`src/rtl/sqrt_ctrl_fsm_pkg.sv`:
```
// sqrt_ctrl_fsm_pkg: shared state encodings, iteration limits and mux selects for the sqrt controller
package sqrt_ctrl_fsm_pkg;

    // 256 iterations is never reached legally: floor(sqrt(65535)) = 255
    localparam int MAX_ITER_DEF = 256;
    localparam int ITER_W_DEF   = 9;

    localparam logic [2:0] ST_IDLE = 3'd0;
    localparam logic [2:0] ST_BOOT = 3'd1;
    localparam logic [2:0] ST_TEST = 3'd2;
    localparam logic [2:0] ST_INC  = 3'd3;
    localparam logic [2:0] ST_ADD  = 3'd4;
    localparam logic [2:0] ST_DONE = 3'd5;
    localparam logic [2:0] ST_ERR  = 3'd6;

    typedef enum logic [2:0] {
        S_IDLE = ST_IDLE,
        S_BOOT = ST_BOOT,
        S_TEST = ST_TEST,
        S_INC  = ST_INC,
        S_ADD  = ST_ADD,
        S_DONE = ST_DONE,
        S_ERR  = ST_ERR
    } state_e;

    // adder operand select in the DataPath
    localparam logic MUX_ROOT   = 1'b0;
    localparam logic MUX_SQUARE = 1'b1;

endpackage

```
`src/rtl/sqrt_ctrl_fsm_if.sv`:
```
// sqrt_ctrl_fsm_if: start request, DataPath flag and control strobes between the FSM and its neighbours
interface sqrt_ctrl_fsm_if;
    logic start_i;
    logic N_o;
    logic boot_o;
    logic wr_square_o;
    logic wr_root_o;
    logic muxes_o;
    logic busy_o;
    logic done_o;
    logic err_o;

    // requester + DataPath side
    modport master (
        output start_i, N_o,
        input  boot_o, wr_square_o, wr_root_o, muxes_o, busy_o, done_o, err_o
    );

    // controller side
    modport slave (
        input  start_i, N_o,
        output boot_o, wr_square_o, wr_root_o, muxes_o, busy_o, done_o, err_o
    );
endinterface

```
`src/rtl/sqrt_ctrl_fsm_iter_counter.sv`:
```
// sqrt_ctrl_fsm_iter_counter: saturating iteration counter with terminal-count flag at MAX_ITER
module sqrt_ctrl_fsm_iter_counter #(
    parameter int MAX_ITER = 256,
    parameter int ITER_W   = 9
) (
    input  logic clk,
    input  logic rst_n,
    input  logic clr_i,
    input  logic inc_i,
    output logic tc_o
);
    logic [ITER_W-1:0] cnt_q, cnt_d;

    assign tc_o = (cnt_q == ITER_W'(MAX_ITER));

    // clear wins; increment stops at MAX_ITER so the count never wraps
    always_comb begin
        cnt_d = clr_i ? '0 : (inc_i && !tc_o) ? cnt_q + 1'b1 : cnt_q;
    end

    // count register
    always_ff @(posedge clk or negedge rst_n) begin
        if (!rst_n) cnt_q <= '0;
        else        cnt_q <= cnt_d;
    end
endmodule

```
`src/rtl/sqrt_ctrl_fsm.sv`:
```
// sqrt_ctrl_fsm: sequences boot / root-increment / square-accumulate on the sqrt DataPath until square > valor
module sqrt_ctrl_fsm
    import sqrt_ctrl_fsm_pkg::*;
#(
    parameter int MAX_ITER = MAX_ITER_DEF,
    parameter int ITER_W   = ITER_W_DEF
) (
    input  logic              clk,
    input  logic              rst_n,
    sqrt_ctrl_fsm_if.slave    bus
);
    state_e state_q, state_d;
    logic   err_q, err_d;
    logic   clr, tc;

    sqrt_ctrl_fsm_iter_counter #(
        .MAX_ITER (MAX_ITER),
        .ITER_W   (ITER_W)
    ) u_cnt (
        .clk   (clk),
        .rst_n (rst_n),
        .clr_i (clr),
        .inc_i (state_q == S_INC),
        .tc_o  (tc)
    );

    // next state; err is set on the way into ERR and held until a start is accepted
    always_comb begin
        state_d = state_q;
        err_d   = err_q;
        clr     = 1'b0;
        case (state_q)
            S_IDLE: begin
                if (bus.start_i) begin
                    state_d = S_BOOT;
                    err_d   = 1'b0;
                    clr     = 1'b1;
                end
            end
            S_BOOT: state_d = S_TEST;
            S_TEST: begin
                state_d = bus.N_o ? S_DONE : tc ? S_ERR : S_INC;
                err_d   = err_q | (!bus.N_o && tc);
            end
            S_INC:   state_d = S_ADD;
            S_ADD:   state_d = S_TEST;
            S_DONE:  state_d = S_IDLE;
            S_ERR:   state_d = S_IDLE;
            default: state_d = S_IDLE;
        endcase
    end

    // state and sticky error registers
    always_ff @(posedge clk or negedge rst_n) begin
        if (!rst_n) begin
            state_q <= S_IDLE;
            err_q   <= 1'b0;
        end else begin
            state_q <= state_d;
            err_q   <= err_d;
        end
    end

    // Moore outputs decoded from the registered state only
    always_comb begin
        bus.boot_o      = (state_q == S_BOOT);
        bus.wr_square_o = (state_q == S_BOOT) || (state_q == S_ADD);
        bus.wr_root_o   = (state_q == S_BOOT) || (state_q == S_INC);
        bus.muxes_o     = (state_q == S_ADD) ? MUX_SQUARE : MUX_ROOT;
        bus.busy_o      = (state_q == S_BOOT) || (state_q == S_TEST) ||
                          (state_q == S_INC)  || (state_q == S_ADD);
        bus.done_o      = (state_q == S_DONE);
        bus.err_o       = err_q;
    end
endmodule

```
`src/flat_wrapper.sv`:
```
// flat-port wrapper written by rule: the top's interface ports become plain ports
module sqrt_ctrl_fsm_flat import sqrt_ctrl_fsm_pkg::*;
#(
    parameter int MAX_ITER = MAX_ITER_DEF,
    parameter int ITER_W   = ITER_W_DEF
)
  (clk, rst_n, bus_start_i, bus_N_o, bus_boot_o, bus_wr_square_o, bus_wr_root_o, bus_muxes_o, bus_busy_o, bus_done_o, bus_err_o);
  sqrt_ctrl_fsm_if bus_i ();
  input  logic clk;
  input  logic rst_n;
  input wire logic [$bits(bus_i.start_i)-1:0] bus_start_i;
  input wire logic [$bits(bus_i.N_o)-1:0] bus_N_o;
  output wire logic [$bits(bus_i.boot_o)-1:0] bus_boot_o;
  output wire logic [$bits(bus_i.wr_square_o)-1:0] bus_wr_square_o;
  output wire logic [$bits(bus_i.wr_root_o)-1:0] bus_wr_root_o;
  output wire logic [$bits(bus_i.muxes_o)-1:0] bus_muxes_o;
  output wire logic [$bits(bus_i.busy_o)-1:0] bus_busy_o;
  output wire logic [$bits(bus_i.done_o)-1:0] bus_done_o;
  output wire logic [$bits(bus_i.err_o)-1:0] bus_err_o;
  assign bus_i.start_i = bus_start_i;
  assign bus_i.N_o = bus_N_o;
  assign bus_boot_o = bus_i.boot_o;
  assign bus_wr_square_o = bus_i.wr_square_o;
  assign bus_wr_root_o = bus_i.wr_root_o;
  assign bus_muxes_o = bus_i.muxes_o;
  assign bus_busy_o = bus_i.busy_o;
  assign bus_done_o = bus_i.done_o;
  assign bus_err_o = bus_i.err_o;
  sqrt_ctrl_fsm #(.MAX_ITER(MAX_ITER), .ITER_W(ITER_W)) u_core (.clk(clk), .rst_n(rst_n), .bus(bus_i));
endmodule
```
`config.mk`:
```
export PLATFORM = asap7
export DESIGN_NAME = sqrt_ctrl_fsm_flat
export DESIGN_NICKNAME = d
export VERILOG_FILES = /design/src/rtl/sqrt_ctrl_fsm_pkg.sv /design/src/rtl/sqrt_ctrl_fsm_if.sv /design/src/rtl/sqrt_ctrl_fsm_iter_counter.sv /design/src/rtl/sqrt_ctrl_fsm.sv /design/src/flat_wrapper.sv
export SDC_FILE = /design/constraint.sdc
export NUM_CORES = 1
export LEC_CHECK = 0
export ABC_AREA = 1
export BUFFER_PORTS_ARGS = -buffer_cell BUFx2_ASAP7_75t_R
export CORE_ASPECT_RATIO = 0.75
export CORE_MARGIN = 1.5
export CORE_UTILIZATION = 55
export CORNER = WC
export CTS_BUF_LIST = BUFx8_ASAP7_75t_R BUFx16f_ASAP7_75t_R
export CTS_CLUSTER_SIZE = 12
export DETAILED_ROUTE_END_ITERATION = 7
export PLACE_DENSITY = 0.83
export SLEW_MARGIN = 20
export SYNTH_ARGS = -nofsm -noshare
export SYNTH_HDL_FRONTEND = slang
export SYNTH_SLANG_ARGS = --single-unit
export TNS_END_PERCENT = 50
```
`constraint.sdc`:
```
# times in ps, capacitances in fF
create_clock -name clk -period 880 [get_ports clk]
set_clock_uncertainty 10 [all_clocks]
set_input_delay 176 -clock clk [delete_from_list [all_inputs] [get_ports clk]]
set_output_delay 176 -clock clk [all_outputs]
set_load 1 [all_outputs]
```
---- After elaboration in Yosys (flattened, before gate mapping) ----
Index checks and enable logic that the tools add are counted.
storage, ports and cells
  register bits after elaboration ......... 13
  word-level logic and storage cells ...... 37
  output and inout port bits .............. 7
  bits of input ports ..................... 4
operators by class
  mux-type cells .......................... 11
  add/sub/neg operators ................... 1
  reduce and logical (&&, ||, !) cells .... 14
  equal/unequal tests ..................... 7
  bitwise logic cells ..................... 1
operator list
  kind                                           number
  2-to-1 mux 9 bit                               2
  case mux 3 bit (4 select lines)                1
  adder 9 x 1 -> 9 bit, second input constant    1
  == test 9 bit, second input constant           1
  2-to-1 mux 3 bit                               3
  == test 3 x 2 -> 1 bit, second input constant  2
  == test 3 bit, second input constant           2
  logical OR 1 bit                               5
  2-to-1 mux 1 bit                               4
  nonzero test 2 bit                             2
  == test 3 x 1 -> 1 bit, second input constant  1
  zero test 3 bit                                1
  logical AND 1 bit                              2
  zero test 1 bit                                2
  inequality test 2 bit, second input constant   1
  case mux 1 bit (2 select lines)                1
  AND reduction 2 bit                            1
  OR reduction 2 bit                             1
  OR 1 bit                                       1

---- Longest topological paths before layout ----
Gate-level depths: netlist of the first run.
  depth after elaboration ................. 5
  mapped depth ............................ 7
  gate-level depth less buffers ........... 7

---- Cells and area by module ----
Synthesis of the first run repeated with hierarchy kept, for this count alone.
second synthesis, totals
  cells, all modules ...................... 113
  area total of the unflattened synthesis .. 14.915 µm²
by module, submodules not included
  module                      cells each  area an instance (µm²)  times used
  sqrt_ctrl_fsm_iter_counter  77          10.250                  1
  sqrt_ctrl_fsm               36          4.666                   1

---- Worst setup path after synthesis of the first run ----
No wires, ideal clock.
  path type ............................... reg2out
  start ................................... reg u_core.state_q[0]
  end ..................................... out bus_busy_o
  stages on the path, launching flop included .. 5
  slack ................................... 455.3 ps
  path buffers ............................ 0
  required time ........................... 694.0 ps
  data arrival time ....................... 238.7 ps
  path through ............................ DFFASRHQNx1 -> INVx1 -> NAND2x1 -> INVx1 -> OR3x1
between the ends
  cells in the longest elaborated chain, start to end .. 4
  elaborated cells on any way between the ends .. 7
RTL lines
  item                                                              RTL line             RTL
  from (decl)                                                       sqrt_ctrl_fsm.sv:12  state_e state_q, state_d;
  from (signal assigned)                                            sqrt_ctrl_fsm.sv:59  state_q <= state_d;
  == test 3 x 1 -> 1 bit or == test 3 x 2 -> 1 bit (tied branches)  sqrt_ctrl_fsm.sv:70  bus.busy_o = (state_q == S_BOOT) || (state_q == S_TEST) ||
  logical OR 1 bit (2 in a row)                                     sqrt_ctrl_fsm.sv:70
  logical OR 1 bit (*)                                              sqrt_ctrl_fsm.sv:71  (state_q == S_INC) || (state_q == S_ADD);
  to (decl)                                                         flat_wrapper.sv:17   output wire logic [$bits(bus_i.busy_o)-1:0] bus_busy_o;
Mark *: on every way between the ends. The rest lies on a longest branch, timed or not.

---- Worst setup path in the final report of the first run ----
Same ends and word-level chain as after synthesis.

==> flow_summary.yaml, run 1 <==
detailed_routing:
  ant_nets: 0
  m4WireLength_um: 20
  routed-via-count: 838
  wl_m3_um: 101
  wl_m2_um: 74
  drcViolationCount: 0
  dr.pass1.iters: 2
  wl_um: 202
  drt_iter0_drc: 31
  avgViaCountPerCell: 5.701
  post_drt_wl_per_cell_um: 1.374
floorplan:
  die_height_um: 7.125
  initial_utilization_pct: 60.54
  io_pins: 11
  dieArea_um2: 60.56
  core-area_um2: 20.62
  die_w_um: 8.500
  rows: 14
grt:
  grt_max_degree: 14
  grt_pass1_vias: 770
  grt_pass1_wl_um: 339
  track_usage_pct: 4.488
  grt_overflow: 0
run_status:
  status: "finished, final reports clean"
cells_and_area:
  drive_above_1_share_pct: 25.21
  syn2layout_area_growth_pct: 19.16
  nFillCells: 106
  num_antenna_cells: 0
  nets: 124
placement:
  place_congestion: 0.4796
  dp.final_hpwl_um: 171.8
  post-place-ws_ps: 412.7
  io_buffers: 10
cts:
  cts_buffer_depth: 2
  clk_latency_ps: 60
  cts_root_buf: "BUFx8"
  cts_setup_buffers: 0
  cts_hold_buffers: 0
  htreeDepth: 1
  clkSinkCount: 13
  cts_buffers: 3
  path_clk_slew_ps: 17
  cts_tree: "built"
  post_cts_resized: 0
sta:
  period_needed_ps: 530.4
  setup_viol: 0
  hold_ws_ps: 73.51
  period_share_pct: 60.27
  fmax_mhz: 1885
  hold_violations: 0
  fin_setup_tns_ps: 0
  worst_pin_slew_ps: 156.8
  relSlewSlack_pct: 51.00
  rsz0062_at_grt: "no"
  drv_slew: 0
  setup_slack_ps: 349.6
setup_path:
  critPathLaunchType: "flip-flop"
  crit_path_max_incr_delay_ps: 99
  slowest_stage: "DFFASRHQNx1"
  arrival_ps: 344
  path_common_cell: "INVx1"
  worst-path-max-fanout: 4
  cp_cell_sequence: "INVx1, NAND2x1, INVx1, OR3x1, BUFx2"
  end_kind: "primary output"
  cp.required_ps: 694
  critPathKind: "reg -> out"
  reg2reg_slack_ps: 468
logic_synthesis:
  synth-seq-cells: 13
  async_flop_share_pct: 100.0
  synth_area_leaders: "DFFASRHQNx1 (39%), NAND2x1 (6.3%), NOR2x1 (6.3%), OAI21x1 (5.6%), INVx1 (4.9%)"
  synthTopCellsByCount: "INVx1 (14), DFFASRHQNx1 (13), NAND2x1 (9), NOR2x1 (9)"
  synth_top_area_cell: "DFFASRHQNx1"
  yosys.area.top_type_share_pct: 39.49
  synth_cell_types: 25
  synth_flop_cell: "DFFASRHQNx1"
  synth_area_per_cell_um2: 0.1300
  yosysWarnings: 1
  syn-cell-area_um2: 12.48
  postSynthCellCount: 96
  yosysSeqAreaShare_pct: 39.49
  synth.most_common_cell: "INVx1"
run:
  drv_cap: 0
pwr:
  powerDensity_nw_per_um2: 4179
  p_leak_nw: 156.8
  ir_drop_uv: 2461
worst_hold_path:
  hold_path_class: "reg -> reg"
-- through the flow --
stage	instance area, µm²	total power [mW]	std cells	utilization, %
after global routing	14.87	0.06483	147	72.14
after floorplan	13.01	0.04347	108	-
final	14.87	0.06215	147	72.14
after CTS	14.87	0.06239	147	72.14
after global placement	14.30	0.04810	143	69.38
after detailed placement	14.30	0.04866	143	69.38
-- sequential cells by signal (all words and copies together) (netlist names) --
register	count
u_core.state_q	3
u_core.bus.err_o	1
u_core.u_cnt.cnt_q	9
-- report_power, final --
part,switching (mW),leakage [nW],internal [mW]
logic,0.0166,122,0.0130
clock network,0.00439,10.3,0.00919
registers,0.00464,25.0,0.0142
total,0.0256,157,0.0364
-- kinds of logic after synthesis --
group | Yosys count | synth area share (%)
buffers and inverters | 21 | 8.879
DFF | 13 | 39.49
other | 1 | 0.3505
and+or+nand+nor | 43 | 35.51
AOI/OAI and AO/OA | 17 | 14.49
xor gates and xnor gates | 1 | 1.285
-- final timing paths --
path / from / to / cells past startpoint
worst min register to register: u_core.bus.err_o / u_core.bus.err_o / 1
max in group asynchronous: rst_n / u_core.u_cnt.cnt_q[0] / 1
worst min-delay path: u_core.bus.err_o / u_core.bus.err_o / 1
worst max register to register: u_core.state_q[1] / u_core.u_cnt.cnt_q[5] / 5
worst max-delay path: u_core.state_q[0] / bus_busy_o / 5
min in group asynchronous: rst_n / u_core.u_cnt.cnt_q[6] / 1
-- cells in the final DEF, fill, tap and decap left out, types with 2 or more instances in the layout --
cell / instances
TIEHIx1: 13
OR3x1: 4
OAI21x1: 6
BUFx2: 10
INVx2: 3
NAND3x1: 3
DFFASRHQNx1: 13
AO21x1: 6
NAND2x2: 2
NAND2x1: 9
AND3x1: 5
AND2x2: 5
INVx1: 15
NOR2x1: 9
AOI21x1: 2
OA21x2: 2
BUFx8: 3
NOR3x1: 2
-- cell type report --
cell class	count	area (µm²)	share of cell area [%]
tie	13	0.5686	3.824
sequential	13	4.928	33.14
clock buffer	3	0.5249	3.529
tap	28	0.8165	5.490
clock inverter	1	0.04374	0.2941
timing repair buffer	10	0.7290	4.902
multi-input combinational	61	6.401	43.04
inverter	18	0.8602	5.784
-- routing by layer --
layer / vias up / part of all wire [%] / track usage, %
M3: 45 / 50 / 8.657
M1: 333 / - / -
M5: 0 / 2.5 / 1.055
M6: 0 / 0 / 0
M2: 446 / 37 / 9.811
M4: 14 / 9.9 / 2.393
M7: - / 0 / 0
-- worst max-delay path: cells and delay by family (launching register included) --
| family | cells | cell delay, ps |
|---|---|---|
| and+or+nand+nor | 2 | 89 |
| DFF | 1 | 99 |
| buffers and inverters | 3 | 95 |
(Power assumes the default switching activity.)
==> run 2, diff against run 1 <==
==> constraint.sdc (replaced) <==
# times in ps, capacitances in fF
create_clock -name clk -period 545 [get_ports clk]
set_clock_uncertainty 10 [all_clocks]
set_input_delay 109 -clock clk [delete_from_list [all_inputs] [get_ports clk]]
set_output_delay 109 -clock clk [all_outputs]
set_load 1 [all_outputs]
==> run 2 against run 1 <==
  * Sequential cell count unchanged
  * Routed wire length increased by 2.5%
  * Critical endpoint unchanged
  * Worst hold slack got worse by 31 ps
  * Design area about the same
  * Sequential power increased by 62%
  * Power increased by 62%
  * Die area unchanged
  * Setup slack got worse by 270 ps
  * Sequential share of layout area about the same
  * Via count increased by 1.8%
==> flow_summary.yaml, run 2 (synthesized netlist as in run 1, its figures left out) <==
run_status:
  status: "finished, final reports clean"
floorplan:
  rows: 14
  die_w_um: 8.500
  initial_utilization_pct: 60.54
  dieArea_um2: 60.56
  die_height_um: 7.125
  io_pins: 11
  core-area_um2: 20.62
cells_and_area:
  multi_input_area_um2: 6.401
  syn2layout_area_growth_pct: 19.28
  fin_cells: 147
  final_area_um2: 14.89
  drive_above_1_share_pct: 26.05
  layout_common_cells: "INVx1 (14), DFFASRHQNx1 (13), TIEHIx1 (13)"
  layout_commonest_cell: "INVx1"
  top_register: "u_core.u_cnt.cnt_q"
  largest_reg_flops: 9
  nFillCells: 109
  nets: 124
  register_area_um2: 4.928
  num_antenna_cells: 0
sta:
  period_needed_ps: 468.2
  fin_setup_tns_ps: 0
  worst_pin_slew_ps: 154.2
  relSlewSlack_pct: 51.81
  period_share_pct: 85.91
  drv_slew: 0
  fmax_mhz: 2136
  rsz0062_at_grt: "no"
  setup_viol: 0
  hold_violations: 0
cts:
  cts_buffers: 3
  path_clk_slew_ps: 18
  post_cts_resized: 0
  cts_root_buf: "BUFx8"
  cts_setup_buffers: 0
  htreeDepth: 1
  cts_buffer_depth: 2
  cts_tree: "built"
  clk_latency_ps: 61
  clkSinkCount: 13
  cts_hold_buffers: 0
setup_path:
  worstRegToRegCells: 7
  end_kind: "primary output"
  critPathLaunchType: "flip-flop"
  cp-startpoint: "u_core.state_q[0]"
  worst-path-max-fanout: 4
  arrival_ps: 349
  r2r-end: "u_core.u_cnt.cnt_q[3]"
  worstSetupEndpoint: "bus_busy_o"
  reg2reg_from: "u_core.u_cnt.cnt_q[8]"
  critPathKind: "reg -> out"
  cp.required_ps: 426
  reg2reg_slack_ps: 136
pwr:
  power_mw: 0.1008
  p_leak_nw: 157.2
  ir_drop_uv: 3890
  powerDensity_nw_per_um2: 6774
detailed_routing:
  post_drt_wl_per_cell_um: 1.408
  wl_um: 207
  drt_iter0_drc: 35
  dr.pass1.iters: 2
  avgViaCountPerCell: 5.803
  drcViolationCount: 0
  ant_nets: 0
  routed-via-count: 853
placement:
  placed_cell_area_um2: 14.30
  dp_cells: 143
  io_buffers: 10
  place_congestion: 0.4720
  dp.final_hpwl_um: 163.2
grt:
  grt_pass1_vias: 777
  grt_overflow: 0
  track_usage_pct: 4.694
  grt_pass1_wl_um: 353
  grt_max_degree: 14
worst_hold_path:
  hold_path_class: "in -> async"
run:
  drv_cap: 0
## run 2: cell types whose count changed in the layout (fill, tap and decap cells not counted)
cell	previous run	this run
INVx2	3	4
INVx1	15	14
## run 2: layout make-up
class,instances,area share [%]
clock buffer,3,3.526
clock inverter,1,0.3918
inverter,18,5.779
multi-input combinational,61,43.00
sequential,13,33.10
tap,28,5.485
tie,13,3.820
timing repair buffer,10,4.897
## run 2: layer usage
metal / track usage [%] / vias up / routed length [µm]
M5: 1.477 / 0 / 9
M4: 2.533 / 14 / 19
M3: 8.290 / 48 / 94
M6: 0 / 0 / 0
M7: 0 / - / 0
M2: 10.82 / 458 / 83
M1: - / 333 / -
## run 2: worst max-delay path, cell delays in order (launching register included)
cell,delay (ps)
DFFASRHQNx1,100
INVx1,34
NAND2x1,42
INVx1,32
OR3x1,48
BUFx2,31
## run 2: worst min path at each step
| stage | startpoint | to | slack, ps | cells past startpoint |
|---|---|---|---|---|
| detailed placement | u_core.bus.err_o | u_core.bus.err_o | 73 | 1 |
| floorplan | u_core.bus.err_o | u_core.bus.err_o | 70 | 1 |
| finish | rst_n | u_core.u_cnt.cnt_q[3] | 43 | 1 |
| CTS | rst_n | u_core.u_cnt.cnt_q[3] | 44 | 1 |
| global placement | u_core.bus.err_o | u_core.bus.err_o | 74 | 1 |
| global route | rst_n | u_core.u_cnt.cnt_q[3] | 44 | 1 |
## run 2: where the power goes
group / internal (mW) / total (mW) / leakage, nW / switching, mW
Sequential: 0.0229 / 0.0304 / 25.0 / 0.00753
Combinational: 0.0210 / 0.0477 / 122 / 0.0266
Clock: 0.0150 / 0.0227 / 10.6 / 0.00775
Total: 0.0588 / 0.101 / 157 / 0.0419
## run 2: metrics by stage
stage / hold slack (ps) / setup slack, ps / util (%)
after floorplan: 69.57 / 158.1 / -
after global placement: 74.05 / 140.4 / 69.38
after global routing: 44.30 / 61.28 / 72.21
final: 42.93 / 76.79 / 72.21
after CTS: 43.78 / 74.61 / 72.21
after detailed placement: 73.01 / 136.5 / 69.38
==> run 3, diff against run 2 <==
==> constraint.sdc (replaced) <==
# times in ps, capacitances in fF
create_clock -name clk -period 610 [get_ports clk]
set_clock_uncertainty 10 [all_clocks]
set_input_delay 122 -clock clk [delete_from_list [all_inputs] [get_ports clk]]
set_output_delay 122 -clock clk [all_outputs]
set_load 1 [all_outputs]
==> run 3 against run 2 <==
  * Worst hold slack better by 14 ps
  * Non-clock buffer count unchanged
  * Die area is the same
  * Clock power shrank 13%
  * Critical path depth unchanged
  * Sequential power fell by 11%
  * Combinational power fell by 10%
  * First-iteration DRC count decreased by 29%
  * Via count fell by 3.8%
  * Core utilization down 0.071 points
  * Highest routed layer unchanged
==> flow_summary.yaml, run 3 (synthesized netlist as in run 1, its figures left out) <==
detailed_routing:
  drcViolationCount: 0
  wl_m3_um: 95
  wl_um: 201
  drt_iter0_drc: 25
  post_drt_wl_per_cell_um: 1.367
  routed-via-count: 821
  avgViaCountPerCell: 5.585
  m4WireLength_um: 14
  ant_nets: 0
  wl_m2_um: 82
  dr.pass1.iters: 2
cts:
  post_cts_resized: 0
  cts_hold_buffers: 0
  clk_latency_ps: 60
  htreeDepth: 1
  path_clk_slew_ps: 17
  cts_buffers: 3
  cts_tree: "built"
  clkSinkCount: 13
  cts_buffer_depth: 2
  cts_root_buf: "BUFx8"
  cts_setup_buffers: 0
pwr:
  p_leak_nw: 156.8
  ir_drop_uv: 2934
  powerDensity_nw_per_um2: 6014
  power_mw: 0.08944
cells_and_area:
  drive_above_1_share_pct: 25.21
  syn2layout_area_growth_pct: 19.16
  largest_reg_flops: 9
  layout_common_cells: "INVx1 (15), DFFASRHQNx1 (13), TIEHIx1 (13)"
  layout_commonest_cell: "INVx1"
  num_antenna_cells: 0
  final_area_um2: 14.87
  top_register: "u_core.u_cnt.cnt_q"
  nets: 124
setup_path:
  end_kind: "primary output"
  arrival_ps: 343
  critPathKind: "reg -> out"
  critPathLaunchType: "flip-flop"
  cp.required_ps: 478
  worst-path-max-fanout: 4
floorplan:
  die_w_um: 8.500
  rows: 14
  io_pins: 11
  dieArea_um2: 60.56
  core-area_um2: 20.62
  initial_utilization_pct: 60.54
  die_height_um: 7.125
grt:
  track_usage_pct: 4.415
  grt_pass1_vias: 729
  grt_overflow: 0
  grt_max_degree: 14
  grt_pass1_wl_um: 336
sta:
  drv_slew: 0
  setup_viol: 0
  period_share_pct: 77.87
  fin_setup_tns_ps: 0
  fmax_mhz: 2105
  rsz0062_at_grt: "no"
  hold_violations: 0
  relSlewSlack_pct: 51.33
  worst_pin_slew_ps: 155.8
  period_needed_ps: 475.0
placement:
  place_congestion: 0.4796
  placed_cell_area_um2: 14.30
  io_buffers: 10
  dp.final_hpwl_um: 171.3
run_status:
  status: "finished, final reports clean"
run:
  drv_cap: 0
worst_hold_path:
  hold_path_class: "in -> async"
==> run 3: worst paths after layout <==
check                                 startpoint  slack (ps)               endpoint  cells after the start
min in group clk                u_core.bus.err_o          73       u_core.bus.err_o                      1
min                                        rst_n          57  u_core.u_cnt.cnt_q[6]                      1
min reg2reg                     u_core.bus.err_o          73       u_core.bus.err_o                      1
max                            u_core.state_q[0]         135             bus_busy_o                      5
max reg2reg                u_core.u_cnt.cnt_q[8]         199  u_core.u_cnt.cnt_q[3]                      7
max in group asynchronous                  rst_n         512  u_core.u_cnt.cnt_q[0]                      1
==> run 3: where the power goes <==
part	internal [mW]	switching [mW]	leakage (nW)
registers	0.0204	0.00660	25.0
clock network	0.0133	0.00640	10.3
logic	0.0187	0.0238	122
total	0.0524	0.0368	157
==> run 3: critical path, stage by stage, from the launching register on <==
cell,delay [ps]
DFFASRHQNx1,99
INVx1,32
NAND2x1,41
INVx1,31
OR3x1,48
BUFx2,31
==> run 3: through the flow <==
| stage | worst slack [ps] | hold slack [ps] | utilization (%) | cells |
|---|---|---|---|---|
| finish | 135.0 | 56.75 | 72.14 | 147 |
| global route | 119.3 | 56.31 | 72.14 | 147 |
| CTS | 135.3 | 57.05 | 72.14 | 147 |
| detailed placement | 197.9 | 72.31 | 69.38 | 143 |
| global placement | 200.2 | 72.11 | 69.38 | 143 |
| floorplan | 223.1 | 69.57 | - | 108 |
==> run 3: routing by layer <==
| metal | up-vias | GRT usage [%] | part of all wire (%) |
|---|---|---|---|
| M5 | 0 | 1.336 | 4.5 |
| M2 | 438 | 9.742 | 41 |
| M7 | - | 0 | 0 |
| M4 | 15 | 2.393 | 7.0 |
| M3 | 35 | 8.185 | 47 |
| M1 | 333 | - | - |
| M6 | 0 | 0 | 0 |
==> run 3: area by class of cell <==
type                       count  area, µm²
clock buffer                   3     0.5249
timing repair buffer          10     0.7290
tie                           13     0.5686
clock inverter                 1    0.04374
inverter                      18     0.8602
fill                         101      5.745
tap                           28     0.8165
multi-input combinational     61      6.401
sequential                    13      4.928
